This design was run with modified .lib files in place of the original ASAP7 PDK's. Gate delays, capacitances and power were changed (see the excerpt below), so these are not the results of the original ASAP7. The PDK's .lef, .gds and wire RC files are unchanged.

==> src/rtl/cpu_pkg.sv <==
// cpu_pkg: opcode constants and control sequencer state types shared by the sequencer and the datapath ALU.
//   No ports. OP_* are the 5-bit IR[31:27] opcodes, state_e is the control step,
//   seq_state_t is the full sequencer state register contents.
package cpu_pkg;
    localparam logic [4:0] OP_NONE = 5'b00000;
    localparam logic [4:0] OP_ADD  = 5'b00011;
    localparam logic [4:0] OP_SUB  = 5'b00100;
    localparam logic [4:0] OP_AND  = 5'b00101;
    localparam logic [4:0] OP_OR   = 5'b00110;
    localparam logic [4:0] OP_ROR  = 5'b00111;
    localparam logic [4:0] OP_ROL  = 5'b01000;
    localparam logic [4:0] OP_SHR  = 5'b01001;
    localparam logic [4:0] OP_SHRA = 5'b01010;
    localparam logic [4:0] OP_SHL  = 5'b01011;
    localparam logic [4:0] OP_NEG  = 5'b10001;
    localparam logic [4:0] OP_NOT  = 5'b10010;

    typedef enum logic [2:0] {
        ST_IDLE, ST_T0, ST_T1, ST_T2, ST_T3, ST_T4, ST_T5, ST_HALT
    } state_e;

    // t1_held marks T1 cycles after the first one, so PCin fires only once per fetch.
    typedef struct packed {
        state_e st;
        logic   t1_held;
    } seq_state_t;
endpackage

==> src/rtl/instr_decode.sv <==
// instr_decode: classifies an opcode as binary ALU, unary ALU, or unsupported.
//   in  opcode[4:0]  IR[31:27]
//   out is_binary    two-operand ALU instruction
//   out is_unary     one-operand ALU instruction
//   out is_legal     either of the above
module instr_decode
    import cpu_pkg::*;
(
    input  logic [4:0] opcode,
    output logic       is_binary,
    output logic       is_unary,
    output logic       is_legal
);
    always_comb begin
        is_binary = opcode inside {OP_ADD, OP_SUB, OP_AND, OP_OR, OP_ROR,
                                   OP_ROL, OP_SHR, OP_SHRA, OP_SHL};
        is_unary  = opcode inside {OP_NEG, OP_NOT};
        is_legal  = is_binary || is_unary;
    end
endmodule

==> src/rtl/control_sequencer.sv <==
// control_sequencer: Moore control unit stepping fetch (T0-T2) and ALU execute/writeback (T3-T5).
//   in  Clock, Resetn (async, active low), Run, Stall, IR[31:0]
//   out datapath strobes PCout..Read, register controls Gra..Rout, op[4:0],
//       Busy (not IDLE/HALT), Done (writeback pulse), Illegal (HALT reached)
module control_sequencer
    import cpu_pkg::*;
(
    input  logic        Clock,
    input  logic        Resetn,
    input  logic        Run,
    input  logic        Stall,
    input  logic [31:0] IR,
    output logic        PCout,
    output logic        Zlowout,
    output logic        MDRout,
    output logic        MARin,
    output logic        Zin,
    output logic        PCin,
    output logic        MDRin,
    output logic        IRin,
    output logic        Yin,
    output logic        IncPC,
    output logic        Read,
    output logic        Gra,
    output logic        Grb,
    output logic        Grc,
    output logic        Rin,
    output logic        Rout,
    output logic [4:0]  op,
    output logic        Busy,
    output logic        Done,
    output logic        Illegal
);
    seq_state_t seq_q, seq_d;
    logic       is_binary, is_unary, is_legal;
    logic [4:0] opcode;
    logic       unused_ir;

    assign opcode    = IR[31:27];
    assign unused_ir = ^IR[26:0];

    instr_decode u_dec (
        .opcode    (opcode),
        .is_binary (is_binary),
        .is_unary  (is_unary),
        .is_legal  (is_legal)
    );

    always_ff @(posedge Clock or negedge Resetn) begin
        if (!Resetn) seq_q <= '{st: ST_IDLE, t1_held: 1'b0};
        else         seq_q <= seq_d;
    end

    always_comb begin
        seq_d   = seq_q;
        PCout   = 1'b0;
        Zlowout = 1'b0;
        MDRout  = 1'b0;
        MARin   = 1'b0;
        Zin     = 1'b0;
        PCin    = 1'b0;
        MDRin   = 1'b0;
        IRin    = 1'b0;
        Yin     = 1'b0;
        IncPC   = 1'b0;
        Read    = 1'b0;
        Gra     = 1'b0;
        Grb     = 1'b0;
        Grc     = 1'b0;
        Rin     = 1'b0;
        Rout    = 1'b0;
        op      = OP_NONE;
        Done    = 1'b0;
        Illegal = 1'b0;
        Busy    = !(seq_q.st inside {ST_IDLE, ST_HALT});
        case (seq_q.st)
            ST_IDLE: seq_d.st = Run ? ST_T0 : ST_IDLE;
            ST_T0: begin
                {PCout, MARin, IncPC, Zin} = '1;
                seq_d = '{st: ST_T1, t1_held: 1'b0};
            end
            ST_T1: begin
                {Zlowout, Read, MDRin} = '1;
                PCin  = !seq_q.t1_held;
                seq_d = Stall ? '{st: ST_T1, t1_held: 1'b1} : '{st: ST_T2, t1_held: 1'b0};
            end
            ST_T2: begin
                {MDRout, IRin} = '1;
                seq_d.st = ST_T3;
            end
            ST_T3: begin
                // Unsupported opcodes leave T3 with every strobe low.
                {Grb, Rout} = {2{is_legal}};
                Yin      = is_binary;
                Zin      = is_unary;
                op       = is_unary ? opcode : OP_NONE;
                seq_d.st = is_legal ? ST_T4 : ST_HALT;
            end
            ST_T4: begin
                {Grc, Zin}               = {2{is_binary}};
                Rout                     = is_binary;
                op                       = is_binary ? opcode : OP_NONE;
                {Zlowout, Gra, Rin, Done} = {4{is_unary}};
                // IR is expected stable here; a vanished opcode is treated as illegal.
                seq_d.st = is_binary ? ST_T5 : is_unary ? (Run ? ST_T0 : ST_IDLE) : ST_HALT;
            end
            ST_T5: begin
                {Zlowout, Gra, Rin, Done} = '1;
                seq_d.st = Run ? ST_T0 : ST_IDLE;
            end
            ST_HALT: Illegal = 1'b1;
            default: seq_d = '{st: ST_IDLE, t1_held: 1'b0};
        endcase
    end
endmodule
==> config.mk <==
export PLATFORM = asap7
export DESIGN_NAME = control_sequencer
export DESIGN_NICKNAME = d
export VERILOG_FILES = /design/src/rtl/cpu_pkg.sv /design/src/rtl/instr_decode.sv /design/src/rtl/control_sequencer.sv
export SDC_FILE = /design/constraint.sdc
export NUM_CORES = 1
export LEC_CHECK = 0
export ABC_AREA = 1
export ABC_CLOCK_PERIOD_IN_PS = 460
export BUFFER_PORTS_ARGS = -buffer_cell BUFx2_ASAP7_75t_R
export CAP_MARGIN = 20
export CORE_UTILIZATION = 24
export CORNER = TC
export CTS_CLUSTER_SIZE = 12
export DETAILED_ROUTE_END_ITERATION = 16
export RECOVER_POWER = 50
export SLEW_MARGIN = 20
export SYNTH_ARGS = -nofsm -noshare
export SYNTH_HDL_FRONTEND = slang
export SYNTH_SLANG_ARGS = --single-unit
export TC_NLDM_LIB_FILES = /design/modified/asap7sc7p5t_AO_RVT_TT_nldm_211120.lib /design/modified/asap7sc7p5t_INVBUF_RVT_TT_nldm_220122.lib /design/modified/asap7sc7p5t_OA_RVT_TT_nldm_211120.lib /design/modified/asap7sc7p5t_SIMPLE_RVT_TT_nldm_211120.lib /design/modified/asap7sc7p5t_SEQ_RVT_TT_nldm_220123.lib
export TNS_END_PERCENT = 10
==> constraint.sdc <==
# times in ps, capacitances in fF
create_clock -name Clock -period 460 [get_ports Clock]
set_clock_uncertainty 20 [all_clocks]
set_input_delay 69 -clock Clock [delete_from_list [all_inputs] [get_ports Clock]]
set_output_delay 69 -clock Clock [all_outputs]
set_load 1 [all_outputs]
==> asap7_excerpts/config.mk <==
# Excerpt of asap7/config.mk
# A value set with ?= is a default, which the design's own settings replace.
export DONT_USE_CELLS          = *x1p*_ASAP7* *xp*_ASAP7*
export DONT_USE_CELLS          += SDF* ICG*
export IO_PLACER_H             ?= M4
export IO_PLACER_V             ?= M5
export MIN_ROUTING_LAYER       ?= M2
export MIN_CLK_ROUTING_LAYER   ?= M4
export MAX_ROUTING_LAYER       ?= M7
==> asap7_excerpts/tech.lef <==
# Excerpt of asap7/lef/asap7_tech_1x_201209.lef
LAYER M2
  TYPE ROUTING ;
  DIRECTION HORIZONTAL ;
  WIDTH 0.018 ;
  PITCH 0.045 0.036 ;
END M2
LAYER M3
  TYPE ROUTING ;
  DIRECTION VERTICAL ;
  PITCH 0.036 ;
  WIDTH 0.018 ;
END M3
LAYER M4
  TYPE ROUTING ;
  DIRECTION HORIZONTAL ;
  PITCH 0.048 ;
  WIDTH 0.024 ;
END M4
LAYER M5
  TYPE ROUTING ;
  DIRECTION VERTICAL ;
  PITCH 0.048 ;
  WIDTH 0.024 ;
END M5
LAYER M6
  TYPE ROUTING ;
  DIRECTION HORIZONTAL ;
  PITCH 0.064 ;
  WIDTH 0.032 ;
END M6
LAYER M7
  TYPE ROUTING ;
  DIRECTION VERTICAL ;
  PITCH 0.064 ;
  WIDTH 0.032 ;
  TYPE ROUTING ;
  DIRECTION VERTICAL ;
END M7
# Excerpt of asap7/lef/asap7sc7p5t_28_R_1x_220121a.lef
SITE asap7sc7p5t
  CLASS CORE ;
  SIZE 0.054 BY 0.270 ;
END asap7sc7p5t
==> asap7_excerpts/setRC.tcl <==
# Excerpt of asap7/setRC.tcl
# kohm/um and fF/um, for estimates until the routed wires are extracted.
set_layer_rc -layer M2 -resistance 4.62311E-02 -capacitance 1.84542E-01
set_layer_rc -layer M3 -resistance 3.63251E-02 -capacitance 1.53955E-01
set_layer_rc -layer M4 -resistance 2.03083E-02 -capacitance 1.89434E-01
set_layer_rc -layer M5 -resistance 1.93005E-02 -capacitance 1.71593E-01
set_layer_rc -layer M6 -resistance 1.18619E-02 -capacitance 1.76146E-01
set_layer_rc -layer M7 -resistance 1.25311E-02 -capacitance 1.47030E-01
set_wire_rc -signal -resistance 3.23151E-02 -capacitance 1.73323E-01
set_wire_rc -clock -resistance 5.13971E-02 -capacitance 1.44549E-01
==> asap7_excerpts/modified/cells.lib <==
/* modified .lib: these are not the original PDK's values */
/* An excerpt, not the whole library; the values are the modified ones that the flow read. It holds,
   for a selection of cell families, the type with the most total area after synthesis of the first
   run. It also covers part of the worst setup path after layout of the first run. Delay tables are
   given for some arcs of that path, cut to the rows and columns near its slews and loads. The other
   tables are samples, cut to their first index points. All files have the units and conditions of
   the first. Everything else is left out. */
/* /design/modified/asap7sc7p5t_AO_RVT_TT_nldm_211120.lib (modified) */
library (asap7sc7p5t_AO_RVT_TT_nldm_211120) {
  delay_model : table_lookup;
  capacitive_load_unit (1,ff);
  leakage_power_unit : "1pW";
  time_unit : "1ps";
  voltage_unit : "1V";
  input_threshold_pct_fall : 50;
  input_threshold_pct_rise : 50;
  nom_voltage : 0.7;
  output_threshold_pct_fall : 50;
  output_threshold_pct_rise : 50;
  slew_lower_threshold_pct_fall : 10;
  slew_lower_threshold_pct_rise : 10;
  slew_upper_threshold_pct_fall : 90;
  slew_upper_threshold_pct_rise : 90;
  lu_table_template (delay_template_7x7_x1) {
    variable_1 : input_net_transition;
    variable_2 : total_output_net_capacitance;
  }
  power_lut_template (power_template_7x7_x1) {
    variable_1 : input_transition_time;
    variable_2 : total_output_net_capacitance;
  }
  cell (AOI21x1_ASAP7_75t_R) {
    area : 0.11664;
    leakage_power () {
      value : 97.7584;
    }
    pin (Y) {
      direction : output;
      function : "(!A1 * !B) + (!A2 * !B)";
      max_capacitance : 23.04;
      timing () {
        related_pin : "A1";
        timing_sense : negative_unate;
        timing_type : combinational;
        cell_rise (delay_template_7x7_x1) {
          index_1 ("5, 10, 20");
          index_2 ("0.36, 0.72, 1.44");
          values ( \
            "6.74367, 8.00482, 10.4281", \
            "7.77303, 9.02221, 11.46", \
            "9.30889, 10.8127, 13.5217" \
          );
        }
      }
      internal_power () {
        related_pin : "B";
        when : "(!A1 * !A2)";
        rise_power (power_template_7x7_x1) {
          index_1 ("5, 10");
          index_2 ("0.36, 0.72");
          values ( \
            "0.4439, 0.450807", \
            "0.433846, 0.442437" \
          );
        }
      }
    }
    pin (A1) {
      direction : input;
      capacitance : 1.03464;
    }
    pin (A2) {
      direction : input;
      capacitance : 0.895859;
    }
    pin (B) {
      direction : input;
      capacitance : 1.05496;
    }
  }
}
/* /design/modified/asap7sc7p5t_INVBUF_RVT_TT_nldm_220122.lib (modified) */
library (asap7sc7p5t_INVBUF_RVT_TT_nldm_211120) {
  lu_table_template (delay_template_7x7_x1) {
    variable_1 : input_net_transition;
    variable_2 : total_output_net_capacitance;
  }
  cell (BUFx2_ASAP7_75t_R) {
    area : 0.0729;
    leakage_power () {
      value : 62.756;
    }
    pin (Y) {
      direction : output;
      function : "A";
      max_capacitance : 92.16;
      timing () {
        related_pin : "A";
        timing_sense : positive_unate;
        timing_type : combinational;
        cell_rise (delay_template_7x7_x1) {
          index_1 ("20, 40");
          index_2 ("1.44, 2.88");
          values ( \
            "31.3129, 35.9761", \
            "38.957, 43.7664" \
          );
        }
      }
    }
    pin (A) {
      direction : input;
      capacitance : 0.683877;
    }
  }
  cell (INVx1_ASAP7_75t_R) {
    area : 0.04374;
    leakage_power () {
      value : 19.9519;
    }
    pin (Y) {
      direction : output;
      function : "!A";
      max_capacitance : 46.08;
    }
    pin (A) {
      direction : input;
      capacitance : 0.694319;
    }
  }
  cell (INVx4_ASAP7_75t_R) {
    area : 0.08748;
    pin (Y) {
      direction : output;
      function : "!A";
      max_capacitance : 184.32;
      timing () {
        related_pin : "A";
        timing_sense : negative_unate;
        timing_type : combinational;
        cell_rise (delay_template_7x7_x1) {
          index_1 ("40, 80, 160");
          index_2 ("2.88, 5.76, 11.52");
          values ( \
            "11.2231, 15.1549, 21.0215", \
            "15.0997, 20.4883, 28.6767", \
            "20.3598, 27.8961, 39.2932" \
          );
        }
      }
    }
    pin (A) {
      direction : input;
      capacitance : 2.61682;
    }
  }
}
/* /design/modified/asap7sc7p5t_OA_RVT_TT_nldm_211120.lib (modified) */
library (asap7sc7p5t_OA_RVT_TT_nldm_211120) {
  lu_table_template (delay_template_7x7_x1) {
    variable_1 : input_net_transition;
    variable_2 : total_output_net_capacitance;
  }
  cell (OAI21x1_ASAP7_75t_R) {
    area : 0.11664;
    leakage_power () {
      value : 91.0553;
    }
    pin (Y) {
      direction : output;
      function : "(!A1 * !A2) + (!B)";
      max_capacitance : 46.08;
      timing () {
        related_pin : "A1";
        timing_sense : negative_unate;
        timing_type : combinational;
        cell_rise (delay_template_7x7_x1) {
          index_1 ("5, 10");
          index_2 ("0.72, 1.44, 2.88");
          values ( \
            "9.09181, 11.5996, 16.5767", \
            "10.4268, 12.9598, 17.9683" \
          );
        }
      }
    }
    pin (A1) {
      direction : input;
      capacitance : 0.990036;
    }
    pin (A2) {
      direction : input;
      capacitance : 0.847722;
    }
    pin (B) {
      direction : input;
      capacitance : 1.11311;
    }
  }
}
/* /design/modified/asap7sc7p5t_SIMPLE_RVT_TT_nldm_211120.lib (modified) */
library (asap7sc7p5t_SIMPLE_RVT_TT_nldm_211120) {
  lu_table_template (delay_template_7x7_x1) {
    variable_1 : input_net_transition;
    variable_2 : total_output_net_capacitance;
  }
  power_lut_template (power_template_7x7_x1) {
    variable_1 : input_transition_time;
    variable_2 : total_output_net_capacitance;
  }
  cell (AND2x2_ASAP7_75t_R) {
    area : 0.08748;
    leakage_power () {
      value : 67.4037;
    }
    pin (Y) {
      direction : output;
      function : "(A * B)";
      max_capacitance : 92.16;
    }
    pin (A) {
      direction : input;
      capacitance : 0.536492;
    }
    pin (B) {
      direction : input;
      capacitance : 0.584217;
    }
  }
  cell (AND3x1_ASAP7_75t_R) {
    area : 0.08748;
    pin (Y) {
      direction : output;
      function : "(A * B * C)";
      max_capacitance : 46.08;
      timing () {
        related_pin : "B";
        timing_sense : positive_unate;
        timing_type : combinational;
        cell_rise (delay_template_7x7_x1) {
          index_1 ("20, 40");
          index_2 ("2.88, 5.76, 11.52");
          values ( \
            "31.0446, 41.087, 60.5293", \
            "34.5462, 44.649, 64.0991" \
          );
        }
      }
    }
    pin (A) {
      direction : input;
      capacitance : 0.654628;
    }
    pin (B) {
      direction : input;
      capacitance : 0.613847;
    }
    pin (C) {
      direction : input;
      capacitance : 0.613042;
    }
  }
  cell (NAND2x2_ASAP7_75t_R) {
    area : 0.1458;
    pin (Y) {
      direction : output;
      function : "(!A) + (!B)";
      max_capacitance : 92.16;
      timing () {
        related_pin : "A";
        timing_sense : negative_unate;
        timing_type : combinational;
        cell_fall (delay_template_7x7_x1) {
          index_1 ("40, 80");
          index_2 ("5.76, 11.52, 23.04");
          values ( \
            "20.3911, 29.0874, 44.9254", \
            "25.7049, 36.1605, 53.8331" \
          );
        }
      }
    }
    pin (A) {
      direction : input;
      capacitance : 1.74907;
    }
    pin (B) {
      direction : input;
      capacitance : 1.85596;
    }
  }
  cell (NAND3x1_ASAP7_75t_R) {
    area : 0.16038;
    leakage_power () {
      value : 49.1341;
    }
    pin (Y) {
      direction : output;
      function : "(!A) + (!B) + (!C)";
      max_capacitance : 46.08;
      timing () {
        related_pin : "B";
        timing_sense : negative_unate;
        timing_type : combinational;
        cell_rise (delay_template_7x7_x1) {
          index_1 ("10, 20, 40");
          index_2 ("0.72, 1.44");
          values ( \
            "13.2546, 16.1431", \
            "16.6641, 19.5672", \
            "22.4246, 26.0998" \
          );
        }
      }
      internal_power () {
        related_pin : "C";
        rise_power (power_template_7x7_x1) {
          index_1 ("5, 10, 20");
          index_2 ("0.72, 1.44, 2.88");
          values ( \
            "0.547293, 0.547239, 0.546734", \
            "0.536941, 0.539523, 0.540565", \
            "0.53115, 0.528586, 0.531996" \
          );
        }
      }
    }
    pin (A) {
      direction : input;
      capacitance : 1.17716;
    }
    pin (B) {
      direction : input;
      capacitance : 1.1469;
    }
    pin (C) {
      direction : input;
      capacitance : 1.09928;
    }
  }
  cell (NOR2x1_ASAP7_75t_R) {
    area : 0.08748;
    leakage_power () {
      value : 50.0583;
    }
    pin (Y) {
      direction : output;
      function : "(!A * !B)";
      max_capacitance : 46.08;
      timing () {
        related_pin : "A";
        timing_sense : negative_unate;
        timing_type : combinational;
        cell_rise (delay_template_7x7_x1) {
          index_1 ("5, 10, 20");
          index_2 ("0.72, 1.44, 2.88");
          values ( \
            "13.5794, 17.6844, 25.7713", \
            "15.7793, 19.9168, 28.0457", \
            "19.2723, 23.8761, 32.0487" \
          );
        }
      }
    }
    pin (A) {
      direction : input;
      capacitance : 0.89121;
    }
    pin (B) {
      direction : input;
      capacitance : 0.90529;
    }
  }
  cell (TIEHIx1_ASAP7_75t_R) {
    area : 0.04374;
    leakage_power () {
      value : 0.605015;
    }
    pin (H) {
      direction : output;
      function : "1";
    }
  }
}
/* /design/modified/asap7sc7p5t_SEQ_RVT_TT_nldm_220123.lib (modified) */
library (asap7sc7p5t_SEQ_RVT_TT_nldm_220123) {
  lu_table_template (delay_template_7x7) {
    variable_1 : input_net_transition;
    variable_2 : total_output_net_capacitance;
  }
  power_lut_template (passive_power_template_7x1) {
    variable_1 : input_transition_time;
  }
  cell (DFFASRHQNx1_ASAP7_75t_R) {
    area : 0.37908;
    leakage_power () {
      value : 187.561;
    }
    pin (QN) {
      direction : output;
      function : "IQN";
      max_capacitance : 46.08;
      timing () {
        related_pin : "CLK";
        timing_sense : non_unate;
        timing_type : rising_edge;
        cell_fall (delay_template_7x7) {
          index_1 ("5, 10, 20, 40");
          index_2 ("5.76, 11.52, 23.04");
          values ( \
            "112.097, 142.141, 196.041", \
            "114.501, 144.552, 198.446", \
            "119.175, 149.229, 203.125", \
            "127.059, 157.134, 210.988" \
          );
        }
      }
    }
    pin (CLK) {
      direction : input;
      capacitance : 0.55085;
      internal_power () {
        when : "(!D * !RESETN * !SETN * !QN)";
        rise_power (passive_power_template_7x1) {
          index_1 ("5, 10, 20");
          values ( \
            "0.413872, 0.409367, 0.401803" \
          );
        }
      }
    }
    pin (D) {
      direction : input;
      capacitance : 0.668398;
    }
    pin (RESETN) {
      direction : input;
      capacitance : 0.88035;
    }
    pin (SETN) {
      direction : input;
      capacitance : 1.28455;
    }
    ff (IQN,IQNN) {
      clear : "!SETN";
      clocked_on : "CLK";
      next_state : "!D";
      preset : "!RESETN";
    }
  }
}
# results with the modified .lib
Yosys cells after proc, flatten, opt, wreduce, memory -nomap -nowiden
Cells that the tools add are included.
Storage, ports and cells
  register bits: 4
  input port bits: 36
  output and inout bits: 24
  word-level logic and storage cells: 53
Cells by class
  eq/ne operators: 18
  mux-type cells: 22
  reductions and logical operators: 11
Operators by type and width (count)
  $eq 5x3->1 const B: 4
  $eq 5x4->1 const B: 4
  $pmux 3 s6: 1
  $eq 3x3->1 const B: 4
  $eq 5x5->1 const B: 2
  $mux 5: 2
  $pmux 5 s2: 1
  $mux 1: 9
  $reduce_bool 9->1: 1
  $pmux 1 s2: 4
  $eq 3x2->1 const B: 2
  $mux 3: 2
  $reduce_bool 2->1: 3
  $reduce_bool 6->1: 1
  $eq 5x2->1 const B: 1
  $mux 2: 2
  $reduce_or 2->1: 2
  $eq 3x1->1 const B: 1
  $logic_not 3->1: 1
  $pmux 1 s3: 1
  $logic_not 1->1: 2
  $logic_or 1x1->1: 1

Logic depth before layout (Yosys ltp)
Gate-level depths: netlist of the first run.
  word-level depth: 5
  mapped depth: 6
  depth with buffers taken out: 6

Cells and area by module
From an unflattened synthesis of the first run, not the netlist that was laid out.
Second synthesis, totals
  cells, all modules: 83
  area total of the unflattened synthesis: 9.608 sq um
By module, submodules not included
  control_sequencer: times used 1, cells an instance 70, area an instance 8.398 sq um, seq. area each 1.516 sq um
  instr_decode: times used 1, cells an instance 13, area an instance 1.210 sq um, seq. area each 0.000 sq um

Worst setup path after synthesis of the first run
OpenSTA, ideal clock, no wires.
  kind: register -> output
  from: register seq_q[3] in the netlist's numbering
  to: output port Gra
  arrival time: 234.2 ps
  data required time: 371.0 ps
  slack: 136.8 ps
  stages on the path, launching flop included: 6
  buffers on the path: 1
  cell sequence: DFFASRHQNx1 -> INVx4 -> AND3x4 -> NAND2x1 -> AOI21x1 -> BUFx2
Between the ends
  longest elaborated chain between the ends: 2
  elaborated cells on any way between the ends: 3
  those cells by class: eq/ne (2); mux (1)
RTL lines
  from (decl): line control_sequencer.sv:34  | seq_state_t seq_q, seq_d;
  from (signal assigned): line control_sequencer.sv:50  | if (!Resetn) seq_q <= '{st: ST_IDLE, t1_held: 1'b0};
  from (signal assigned): line control_sequencer.sv:51  | else seq_q <= seq_d;
  $eq 3x3->1
  $pmux 1 s2 (*)
  to (decl): line control_sequencer.sv:24  | output logic Gra,
Mark *: on every way between the ends. The rest lies on a longest branch, timed or not.

Worst setup path in the final report of the first run
  from: register seq_q[3] in the netlist's numbering
  to: output port Zin
Between the ends
  longest elaborated chain between the ends: 2
  elaborated cells on any way between the ends: 4
  those cells by class: eq/ne (3); mux (1)
RTL lines
  $eq 3x3->1 / $eq 3x1->1 (equally long branches): line control_sequencer.sv:76  | case (seq_q.st)
  $pmux 1 s3 (*): line control_sequencer.sv:76
  to (decl): line control_sequencer.sv:17  | output logic Zin,
Marks and branches as above.

The excerpt's cells in the synthesized netlist of the first run
Cells by type
  DFFASRHQNx1: count 4, area of all instances 1.516 sq um
  NAND3x1: count 7, area of all instances 1.123 sq um
  AOI21x1: count 8, area of all instances 0.933 sq um
  INVx1: count 11, area of all instances 0.481 sq um
  BUFx2: count 6, area of all instances 0.437 sq um
  AND2x2: count 4, area of all instances 0.350 sq um
  AND3x1: count 4, area of all instances 0.350 sq um
  OAI21x1: count 3, area of all instances 0.350 sq um
  INVx4: count 2, area of all instances 0.175 sq um
  NAND2x2: count 1, area of all instances 0.146 sq um
  NOR2x1: count 1, area of all instances 0.087 sq um
  TIEHIx1: count 1, area of all instances 0.044 sq um
  types not in the excerpt (8): count 23, area of all instances 2.289 sq um
  all cells: count 75, area of all instances 8.281 sq um

Worst setup path after layout of the first run, arc by arc
Extracted parasitics: loads include the wires, and delays are computed at the effective capacitance, not at the whole load.
Start of the path
  kind: register -> output
  launch clock arrival: 51.5 ps
Arc by arc
  DFFASRHQNx1: arc CLK -> QN, edges rise -> fall, wire delay to the input 0.0 ps, input slew 14.0 ps, fanout 6, load capacitance 8.23 fF, arc delay 129.0 ps, arrival at the output 180.5 ps
  INVx4: arc A -> Y, edges fall -> rise, wire delay to the input 0.5 ps, input slew 104.4 ps, fanout 5, load capacitance 4.35 fF, arc delay 19.6 ps, arrival at the output 200.6 ps
  AND3x1: arc B -> Y, edges rise -> rise, wire delay to the input 0.4 ps, input slew 24.4 ps, fanout 7, load capacitance 7.46 fF, arc delay 47.1 ps, arrival at the output 248.1 ps
  NAND2x2: arc A -> Y, edges rise -> fall, wire delay to the input 1.0 ps, input slew 62.8 ps, fanout 4, load capacitance 6.03 fF, arc delay 23.7 ps, arrival at the output 272.7 ps
  NAND3x1: arc B -> Y, edges fall -> rise, wire delay to the input 0.3 ps, input slew 28.4 ps, fanout 1, load capacitance 0.72 fF, arc delay 19.1 ps, arrival at the output 292.1 ps
  BUFx2: arc A -> Y, edges rise -> rise, wire delay to the input 0.0 ps, input slew 24.5 ps, fanout 1, load capacitance 1.34 fF, arc delay 32.7 ps, arrival at the output 324.8 ps
At the end point
  arrival time: 324.9 ps
  data required time: 371.0 ps
  slack: 46.1 ps

# results with the modified .lib
==> results_dict.tcl, run 1 <==
set metrics [dict create \
    grtUsageTotal 0.03701 \
    crit_path_end_kind "output pin" \
    ios 60 \
    hold_path_class "in -> async" \
    cp_max_fo 7 \
    period_share 0.8999 \
    ctsHtreeMaxLevel 1 \
    dp_cells 146 \
    rrSetupSlack_ps 176 \
    finalSetupViolCount 0 \
    start_util 0.2504 \
    cp.required_ps 371 \
    clkPwrFrac 0.083 \
    synthSimpleGateAreaFrac 0.3908 \
    rsz0062_at_grt "false" \
    synth.most_common_cell "INVx1" \
    hold_viol 0 \
    ys_seq_area_frac 0.1831 \
    drt-initial-drc-count 8 \
    synthToLayoutAreaGrowth_pct 40.85 \
    async_flop_share 1.000 \
    die_width_um 7.874 \
    antenna_cells 0 \
    wirelength_m2_um 56 \
    seqPwrFrac 0.257 \
    synth_area_leaders "DFFASRHQNx1, NAND3x1, AOI21x1" \
    powerDensity_nw_per_um2 12730 \
    ir_drop_mv 4.359 \
    io_buffer_count 32 \
    netSwitchingPower_uw 61.04 \
    routabilityCongestion 0.4858 \
    yosysTopAreaCell "DFFASRHQNx1" \
    rows 21 \
    drc_errors 0 \
    synth_compound_area_frac 0.2676 \
    synthAdderAreaFrac 0 \
    maxCapViolCount 0 \
    stdcell_count 150 \
    ys_ff_latch 4 \
    postSynthCellCount 75 \
    clk_latency_ps 51 \
    r2r-end "seq_q[0]$_DFFE_PN0P_" \
    cts_setup_buffers 0 \
    power.leakage_uw 0.004614 \
    place_hpwl_um 156.3 \
    synth.cell_area_um2 8.281 \
    ff2ff_path_depth 4 \
    drt-pass1-iter-count 2 \
    globalRouteOverflowTotal 0 \
    synth_top_area_frac 0.1831 \
    critPathKind "reg -> out" \
    finalPower_uw 148.4 \
    arrival_ps 325 \
    cts_buffer_depth 2 \
    grt_start_max_net_pins 8 \
    vias 711 \
    maxSlewHeadroom 0.6191 \
    die_y_um 7.874 \
    biggestRegsByFlops "seq_q: 4 flops" \
    post_cts_resized 0 \
    ys.flop_type "DFFASRHQNx1" \
    worst_pin_slew_ps 121.9 \
    dieArea_um2 62.00 \
    ant_nets 0 \
    cts_root_buf "BUFx2" \
    largest_reg_flops 4 \
    core_um2 33.07 \
    comb_power_share 0.661 \
    path_clk_slew_ps 14 \
    cts_tree "built" \
    dr_wl_m3_um 76 \
    p_int_uw 87.40 \
    grt_pass1_wl_um 289 \
    yosys-top-cells-count "INVx1, NAND2x1, AOI21x1" \
    clkSinkCount 4 \
    status "finished, final reports clean" \
    r2r_start "seq_q[3]$_DFFE_PN0P_" \
    fin_crit_ps 413.9 \
    yosys.area_share.xor_xnor 0 \
    numCtsBuffers 3 \
    wl_per_cell_um 1.120 \
    viasPerCell 4.740 \
    regMostFlops "seq_q" \
    yosys_warnings 1 \
    slew_violations 0 \
    synth_comb_area_leader "simple AND/OR/NAND/NOR gates" \
    drive_above_1_share 0.4444 \
    worst_setup_path_start_kind "register" \
    avgSynthCellArea_um2 0.1104 \
    ys_types 20 \
    tns_ps 0 \
    wl_m4_um 16 \
    routed_wl_um 168 \
    swShare 0.4112 \
    final_nets 146 \
    fmax_mhz 2416 \
    first_global_vias 728 \
]
==> placed cells by master (no fill, tap or decap), types with 2 or more instances in the layout <==
cell          n
AND2x2        4
AND3x1        6
AO21x1        2
AOI211x1      2
AOI21x1       8
BUFx2        36
DFFASRHQNx1   4
INVx1        13
INVx4         2
NAND2x1      10
NAND3x1       7
OA21x2        3
OAI21x1       3
TIEHIx1       4
==> cell type report <==
class                   count  area [µm²]
tie cells                   4      0.1750
flip-flops and latches      4       1.516
clock buffers               3      0.2187
inverters                  16      0.8019
repair buffers             33       2.406
multi-input cells          48       5.322
fillers                   190       21.40
well taps                  42       1.225
==> how the worst max path moves through the flow <==
stage                     end  slack, ps            startpoint
final                     Zin         46  seq_q[3]$_DFFE_PN0P_
after global routing      Zin         34  seq_q[3]$_DFFE_PN0P_
after global placement    Zin        120  seq_q[3]$_DFFE_PN0P_
after CTS                 Zin         59  seq_q[3]$_DFFE_PN0P_
after floorplan           Gra        137  seq_q[3]$_DFFE_PN0P_
after detailed placement  Zin        118  seq_q[3]$_DFFE_PN0P_
==> kinds of logic after synthesis <==
family          after synthesis
simple gates                 29
flops                         4
buf+inv                      22
compound gates               19
other cells                   1
==> metal layers <==
layer	share of wire	track usage	vias to the layer above
M7	0	0	-
M6	0	0	0
M5	0.11	0.02810	0
M4	0.095	0.01597	22
M3	0.45	0.07021	38
M2	0.33	0.06957	353
M1	-	-	298
==> critical path, stage by stage, from the launching register on <==
cell	delay (ps)
DFFASRHQNx1	129
INVx4	20
AND3x1	47
NAND2x2	24
NAND3x1	19
BUFx2	33
==> metrics by stage <==
stage	util	setup WS, ps	hold WS (ps)	instance area [µm²]
floorplan	-	136.8	19.58	8.413
global placement	0.3488	119.7	42.02	11.53
detailed placement	0.3488	117.7	42.37	11.53
global route	0.3527	34.21	6.646	11.66
finish	0.3527	46.06	8.275	11.66
CTS	0.3576	59.40	7.987	11.82
==> repair_timing <==
item,4_1_cts,5_1_grt
setup endpoints to repair,0,0
hold buffers,1,0
endpoints found under the hold margin,4,0
==> power groups by stage <==
stage / clock [µW] / combinational (µW) / sequential, µW
after floorplan: 0 / 77.6 / 38.3
after global placement: 0 / 101 / 39.0
after detailed placement: 0 / 101 / 39.2
after CTS: 12.4 / 102 / 38.8
after global routing: 13.1 / 104 / 38.8
final: 12.3 / 98.1 / 38.1
(Power assumes the default switching activity.)
==> run 2, diff against run 1 <==
Settings changed: ABC_AREA 1 to not set, BUFFER_PORTS_ARGS -buffer_cell BUFx2_ASAP7_75t_R to -buffer_cell BUFx3_ASAP7_75t_R.
# results with the modified .lib
==> run 2 against run 1 <==
Compared with the run above: cell count shrank 9.3%; first-iteration DRC count grew to 2.5 times the previous value; die area shrank 7.9%; clock power barely moved; flip-flop and latch count is the same; area after synthesis fell by 11%; clock-buffer cell count is the same; via count rose by 1.5%; synthesized cell count is 11% lower; critical endpoint is now Busy; critical path type unchanged; maximum frequency fell by 1.2%; power rose by 7.2%; highest routed layer unchanged; setup slack worse by 4.8 ps.
==> results_dict.tcl, run 2 <==
set metrics [dict create \
    hold_viol 0 \
    ys_ff_latch 4 \
    ios 60 \
    dr_wl_m3_um 73 \
    globalRouteOverflowTotal 0 \
    fin_ws_ps 41.24 \
    die_y_um 7.555 \
    ant_nets 0 \
    drc_errors 0 \
    clkSinkCount 4 \
    synthToLayoutAreaGrowth_pct 44.48 \
    clk_latency_ps 52 \
    ff_latch_area_um2 1.516 \
    largest_reg_flops 4 \
    ir_drop_mv 5.249 \
    final_nets 134 \
    synth_top_area_frac 0.2047 \
    postSynthCellCount 67 \
    first_global_vias 694 \
    grtUsageTotal 0.03758 \
    drt-initial-drc-count 20 \
    pre_cts_ws_ps 102.6 \
    ys_seq_area_frac 0.2047 \
    start_util 0.2490 \
    hold_path_class "in -> async" \
    vias 722 \
    drt-pass1-iter-count 2 \
    cp_max_fo 10 \
    cts_buffer_depth 2 \
    maxCapViolCount 0 \
    synth.most_common_cell "AND3x1" \
    yosys_warnings 1 \
    path_clk_slew_ps 14 \
    cts_root_buf "BUFx2" \
    numCtsBuffers 3 \
    cts_tree "built" \
    maxSlewHeadroom 0.5507 \
    multiInputGateArea_um2 4.607 \
    hold_buffers 1 \
    avgSynthCellArea_um2 0.1106 \
    antenna_cells 0 \
    wirelength_m2_um 61 \
    routed_wl_um 171 \
    tns_ps 0 \
    post_cts_resized 0 \
    routabilityCongestion 0.4796 \
    powerDensity_nw_per_um2 14870 \
    power.leakage_uw 0.005081 \
    io_buffer_count 32 \
    biggestRegsByFlops "seq_q: 4 flops" \
    drive_above_1_share 0.5521 \
    fmax_mhz 2388 \
    cts_setup_buffers 0 \
    finalSetupViolCount 0 \
    core_um2 29.74 \
    rows 20 \
    place_hpwl_um 143.2 \
    slew_violations 0 \
    grt_pass1_wl_um 279 \
    regMostFlops "seq_q" \
    ys_types 24 \
    viasPerCell 5.309 \
    ctsHtreeMaxLevel 1 \
    synth.cell_area_um2 7.407 \
    async_flop_share 1.000 \
    yosysTopAreaCell "DFFASRHQNx1" \
    arrival_ps 330 \
    fin_crit_ps 418.8 \
    period_share 0.9104 \
    yosys-top-cells-count "AND3x1, BUFx2, AND2x2, AO21x1, NAND2x1" \
    final_common_cell "BUFx3" \
    ys.flop_type "DFFASRHQNx1" \
    crit_path_end_kind "output pin" \
    final_cell_mix "BUFx3, BUFx2, AND3x1" \
    wl_per_cell_um 1.257 \
    critPathKind "reg -> out" \
    post-route-util 0.3598 \
    cp.required_ps 371 \
    wl_m4_um 19 \
    worst_setup_path_start_kind "register" \
    synth_area_leaders "DFFASRHQNx1, AND3x1, AND2x2" \
    die_width_um 7.555 \
    status "finished, final reports clean" \
    n_fill_cell 161 \
    worst_pin_slew_ps 143.8 \
    dieArea_um2 57.08 \
    rsz0062_at_grt "false" \
    grt_start_max_net_pins 12 \
]
==> run 2: changes by cell type after synthesis, sizes merged, moves of 3 or more <==
| cell | change |
|---|---|
| BUF | +4 |
| NAND2 | -5 |
| NAND3 | -7 |
| INV | -11 |
| AOI21 | -7 |
| NOR2 | +3 |
| AO21 | +3 |
| AND3 | +5 |
==> run 2: metrics by stage <==
step | std cells | hold slack, ps | power (µW) | area, µm²
4_1_cts | 136 | 4.722 | 164.8 | 10.85
2_1_floorplan | 70 | 19.58 | 129.2 | 7.538
3_5_place_dp | 132 | 38.84 | 152.2 | 10.56
3_3_place_gp | 132 | 38.50 | 151.7 | 10.56
5_1_grt | 136 | 7.433 | 165.5 | 10.70
6_report | 136 | 7.566 | 159.1 | 10.70
==> run 2: per-layer routing <==
layer | global-route usage | vias up | share of wire
M7 | 0 | - | 0
M6 | 0 | 0 | 0
M5 | 0.03231 | 0 | 0.099
M4 | 0.01797 | 21 | 0.11
M3 | 0.06298 | 64 | 0.43
M2 | 0.07460 | 361 | 0.36
M1 | - | 276 | -
==> run 2: where the power goes <==
group          switching (µW)  internal [µW]
Combinational            38.3           67.3
Clock                    4.46           7.87
Sequential               12.9           28.3
Total                    55.7            103
==> run 2: kinds of logic (layout without fill, tap and decap cells) <==
logic type                Yosys count  after routing  share of synthesized area
and+or+nand+nor                    30             30                     0.3740
AOI/OAI and AO/OA                  16             16                     0.2283
buffers and inverters              15             41                     0.1654
DFF                                 4              4                     0.2047
other                               1              4                   0.005906
xor gates and xnor gates            1              1                    0.02165
==> run 2: worst paths after layout <==
path / cells past startpoint / slack (ps) / end / from
hold / removal: 2 / 8 / seq_q[0]$_DFFE_PN0P_ / Resetn
setup reg to reg: 3 / 166 / seq_q[2]$_DFFE_PN0P_ / seq_q[2]$_DFFE_PN0P_
min in group Clock: 3 / 18 / seq_q[0]$_DFFE_PN0P_ / Stall
hold reg to reg: 1 / 52 / seq_q[0]$_DFFE_PN0P_ / seq_q[0]$_DFFE_PN0P_
setup / recovery: 4 / 41 / Busy / seq_q[2]$_DFFE_PN0P_
max in group asynchronous: 2 / 393 / seq_q[2]$_DFFE_PN0P_ / Resetn
==> run 2: worst max-delay path, cell delays in order (launching register included) <==
cell and delay, ps:
DFFASRHQNx1 138, NOR2x1 60, AND2x2 32, NOR2x1 17
BUFx3 28
==> run 2: final cells by class <==
cell class | instances | area share
multi-input combinational | 47 | 0.4305
timing repair buffer | 33 | 0.2575
sequential | 4 | 0.1417
clock buffer | 3 | 0.02044
tap | 40 | 0.1090
inverter | 5 | 0.02452
tie | 4 | 0.01635
==> run 3, diff against run 2 <==
Settings changed: ABC_AREA set to 1.
# results with the modified .lib
==> run 3 against run 2 <==
Compared with the run above: non-clock buffer count did not move; register-to-register slack improved by 9 ps; die area rose by 8.6%; via count fell by 3.7%; utilization rose by 0.40 points; sequential share of layout area fell by 1.6 points; maximum frequency rose by 2.1%; design area rose by 12%; critical path type unchanged; highest routed layer unchanged.
==> results_dict.tcl, run 3 (synthesized netlist as in run 1, its figures left out) <==
set metrics [dict create \
    slew_violations 0 \
    final_nets 146 \
    ir_drop_mv 5.673 \
    ff2ff_path_depth 4 \
    maxSlewHeadroom 0.6164 \
    globalRouteOverflowTotal 0 \
    start_util 0.2504 \
    drc_errors 0 \
    rsz0062_at_grt "false" \
    dieArea_um2 62.00 \
    vias 695 \
    post_cts_resized 0 \
    ctsHtreeMaxLevel 1 \
    cts_root_buf "BUFx2" \
    crit_path_end_kind "output pin" \
    cp.required_ps 371 \
    whs_ps 7.777 \
    regMostFlops "seq_q" \
    rrSetupSlack_ps 175 \
    core_um2 33.07 \
    post-route-util 0.3638 \
    critPathKind "reg -> out" \
    n_fill_cell 186 \
    ant_nets 0 \
    power.leakage_uw 0.005180 \
    die_y_um 7.874 \
    arrival_ps 321 \
    r2r-end "seq_q[0]$_DFFE_PN0P_" \
    io_buffer_count 32 \
    grtUsageTotal 0.03471 \
    status "finished, final reports clean" \
    synthToLayoutAreaGrowth_pct 45.25 \
    final_cell_mix "BUFx3, INVx1, BUFx2" \
    first_global_vias 701 \
    drt-pass1-iter-count 2 \
    grt_start_max_net_pins 8 \
    routabilityCongestion 0.4918 \
    period_share 0.8917 \
    viasPerCell 4.633 \
    clk_latency_ps 51 \
    path_clk_slew_ps 14 \
    drive_above_1_share 0.4444 \
    hold_viol 0 \
    grt_pass1_wl_um 275 \
    powerDensity_nw_per_um2 12930 \
    clkSinkCount 4 \
    hold_path_class "in -> async" \
    numCtsBuffers 3 \
    ios 60 \
    worst_pin_slew_ps 122.7 \
    cp_max_fo 7 \
    fin_crit_ps 410.2 \
    final_common_cell "BUFx3" \
    fmax_mhz 2438 \
    cts_tree "built" \
    routed_wl_um 170 \
    die_width_um 7.874 \
    wl_per_cell_um 1.133 \
    largest_reg_flops 4 \
    maxCapViolCount 0 \
    drt-initial-drc-count 6 \
    worst_setup_path_start_kind "register" \
    rows 21 \
    antenna_cells 0 \
    tns_ps 0 \
    place_hpwl_um 157.1 \
    finalSetupViolCount 0 \
    biggestRegsByFlops "seq_q: 4 flops" \
    r2r_start "seq_q[3]$_DFFE_PN0P_" \
    cts_buffer_depth 2 \
]
==> run 3: cell count changes in the layout (fill, tap and decap cells not counted), moves of 3 or more <==
cell,before,now
NOR2x1,4,1
AO21x1,6,2
AND3x1,10,6
NAND2x1,6,10
AOI21x1,1,8
NAND3x1,0,7
INVx1,4,13
==> run 3: area by class of cell <==
type,instances,area [µm²],share of cell area
inverters,16,0.8019,0.06667
multi-input cells,48,5.322,0.4424
flip-flops and latches,4,1.516,0.1261
repair buffers,33,2.770,0.2303
clock buffers,3,0.2187,0.01818
tie cells,4,0.1750,0.01455
well taps,42,1.225,0.1018
==> run 3: where the power goes <==
part	switching (µW)	internal (µW)	total (µW)	leakage, µW
clock network	4.44	7.88	12.3	0.0000941
registers	9.70	28.5	38.2	0.000449
logic	47.5	57.6	105	0.00464
total	61.6	94.0	156	0.00518
==> run 3: critical path: stages (launching register included) <==
cell         delay, ps
DFFASRHQNx1        129
INVx4               19
AND3x1              46
NAND2x2             23
NAND3x1             19
BUFx3               30
==> run 3: per-layer routing <==
layer / vias to the layer above / wire length, µm / track usage
M7: - / 0 / 0
M5: 0 / 17 / 0.02810
M6: 0 / 0 / 0
M3: 37 / 82 / 0.06809
M4: 19 / 13 / 0.01042
M1: 298 / - / -
M2: 341 / 58 / 0.06518
==> run 3: worst max-delay path by stage <==
stage                     endpoint  cells past startpoint  slack [ps]                 start
after floorplan                Gra                      5         137  seq_q[3]$_DFFE_PN0P_
after global placement         Zin                      5         121  seq_q[3]$_DFFE_PN0P_
after detailed placement       Zin                      5         120  seq_q[3]$_DFFE_PN0P_
after CTS                      Zin                      5          61  seq_q[3]$_DFFE_PN0P_
after global routing           Zin                      5          35  seq_q[3]$_DFFE_PN0P_
final                          Zin                      5          50  seq_q[3]$_DFFE_PN0P_
==> run 3: timing repair <==
action | 4_1_cts | 5_1_grt
setup buffers | 0 | 0
hold buffers | 1 | 0
hold endpoints to repair | 4 | 0
==> run 3: through the flow <==
step / cell area [µm²] / setup WS (ps) / power [µW] / instances
finish: 12.03 / 49.80 / 155.6 / 150
global route: 12.03 / 34.64 / 162.1 / 150
CTS: 12.29 / 61.13 / 162.5 / 150
detailed placement: 12.00 / 119.5 / 150.0 / 146
global placement: 12.00 / 120.8 / 149.2 / 146
floorplan: 8.413 / 136.8 / 115.9 / 78
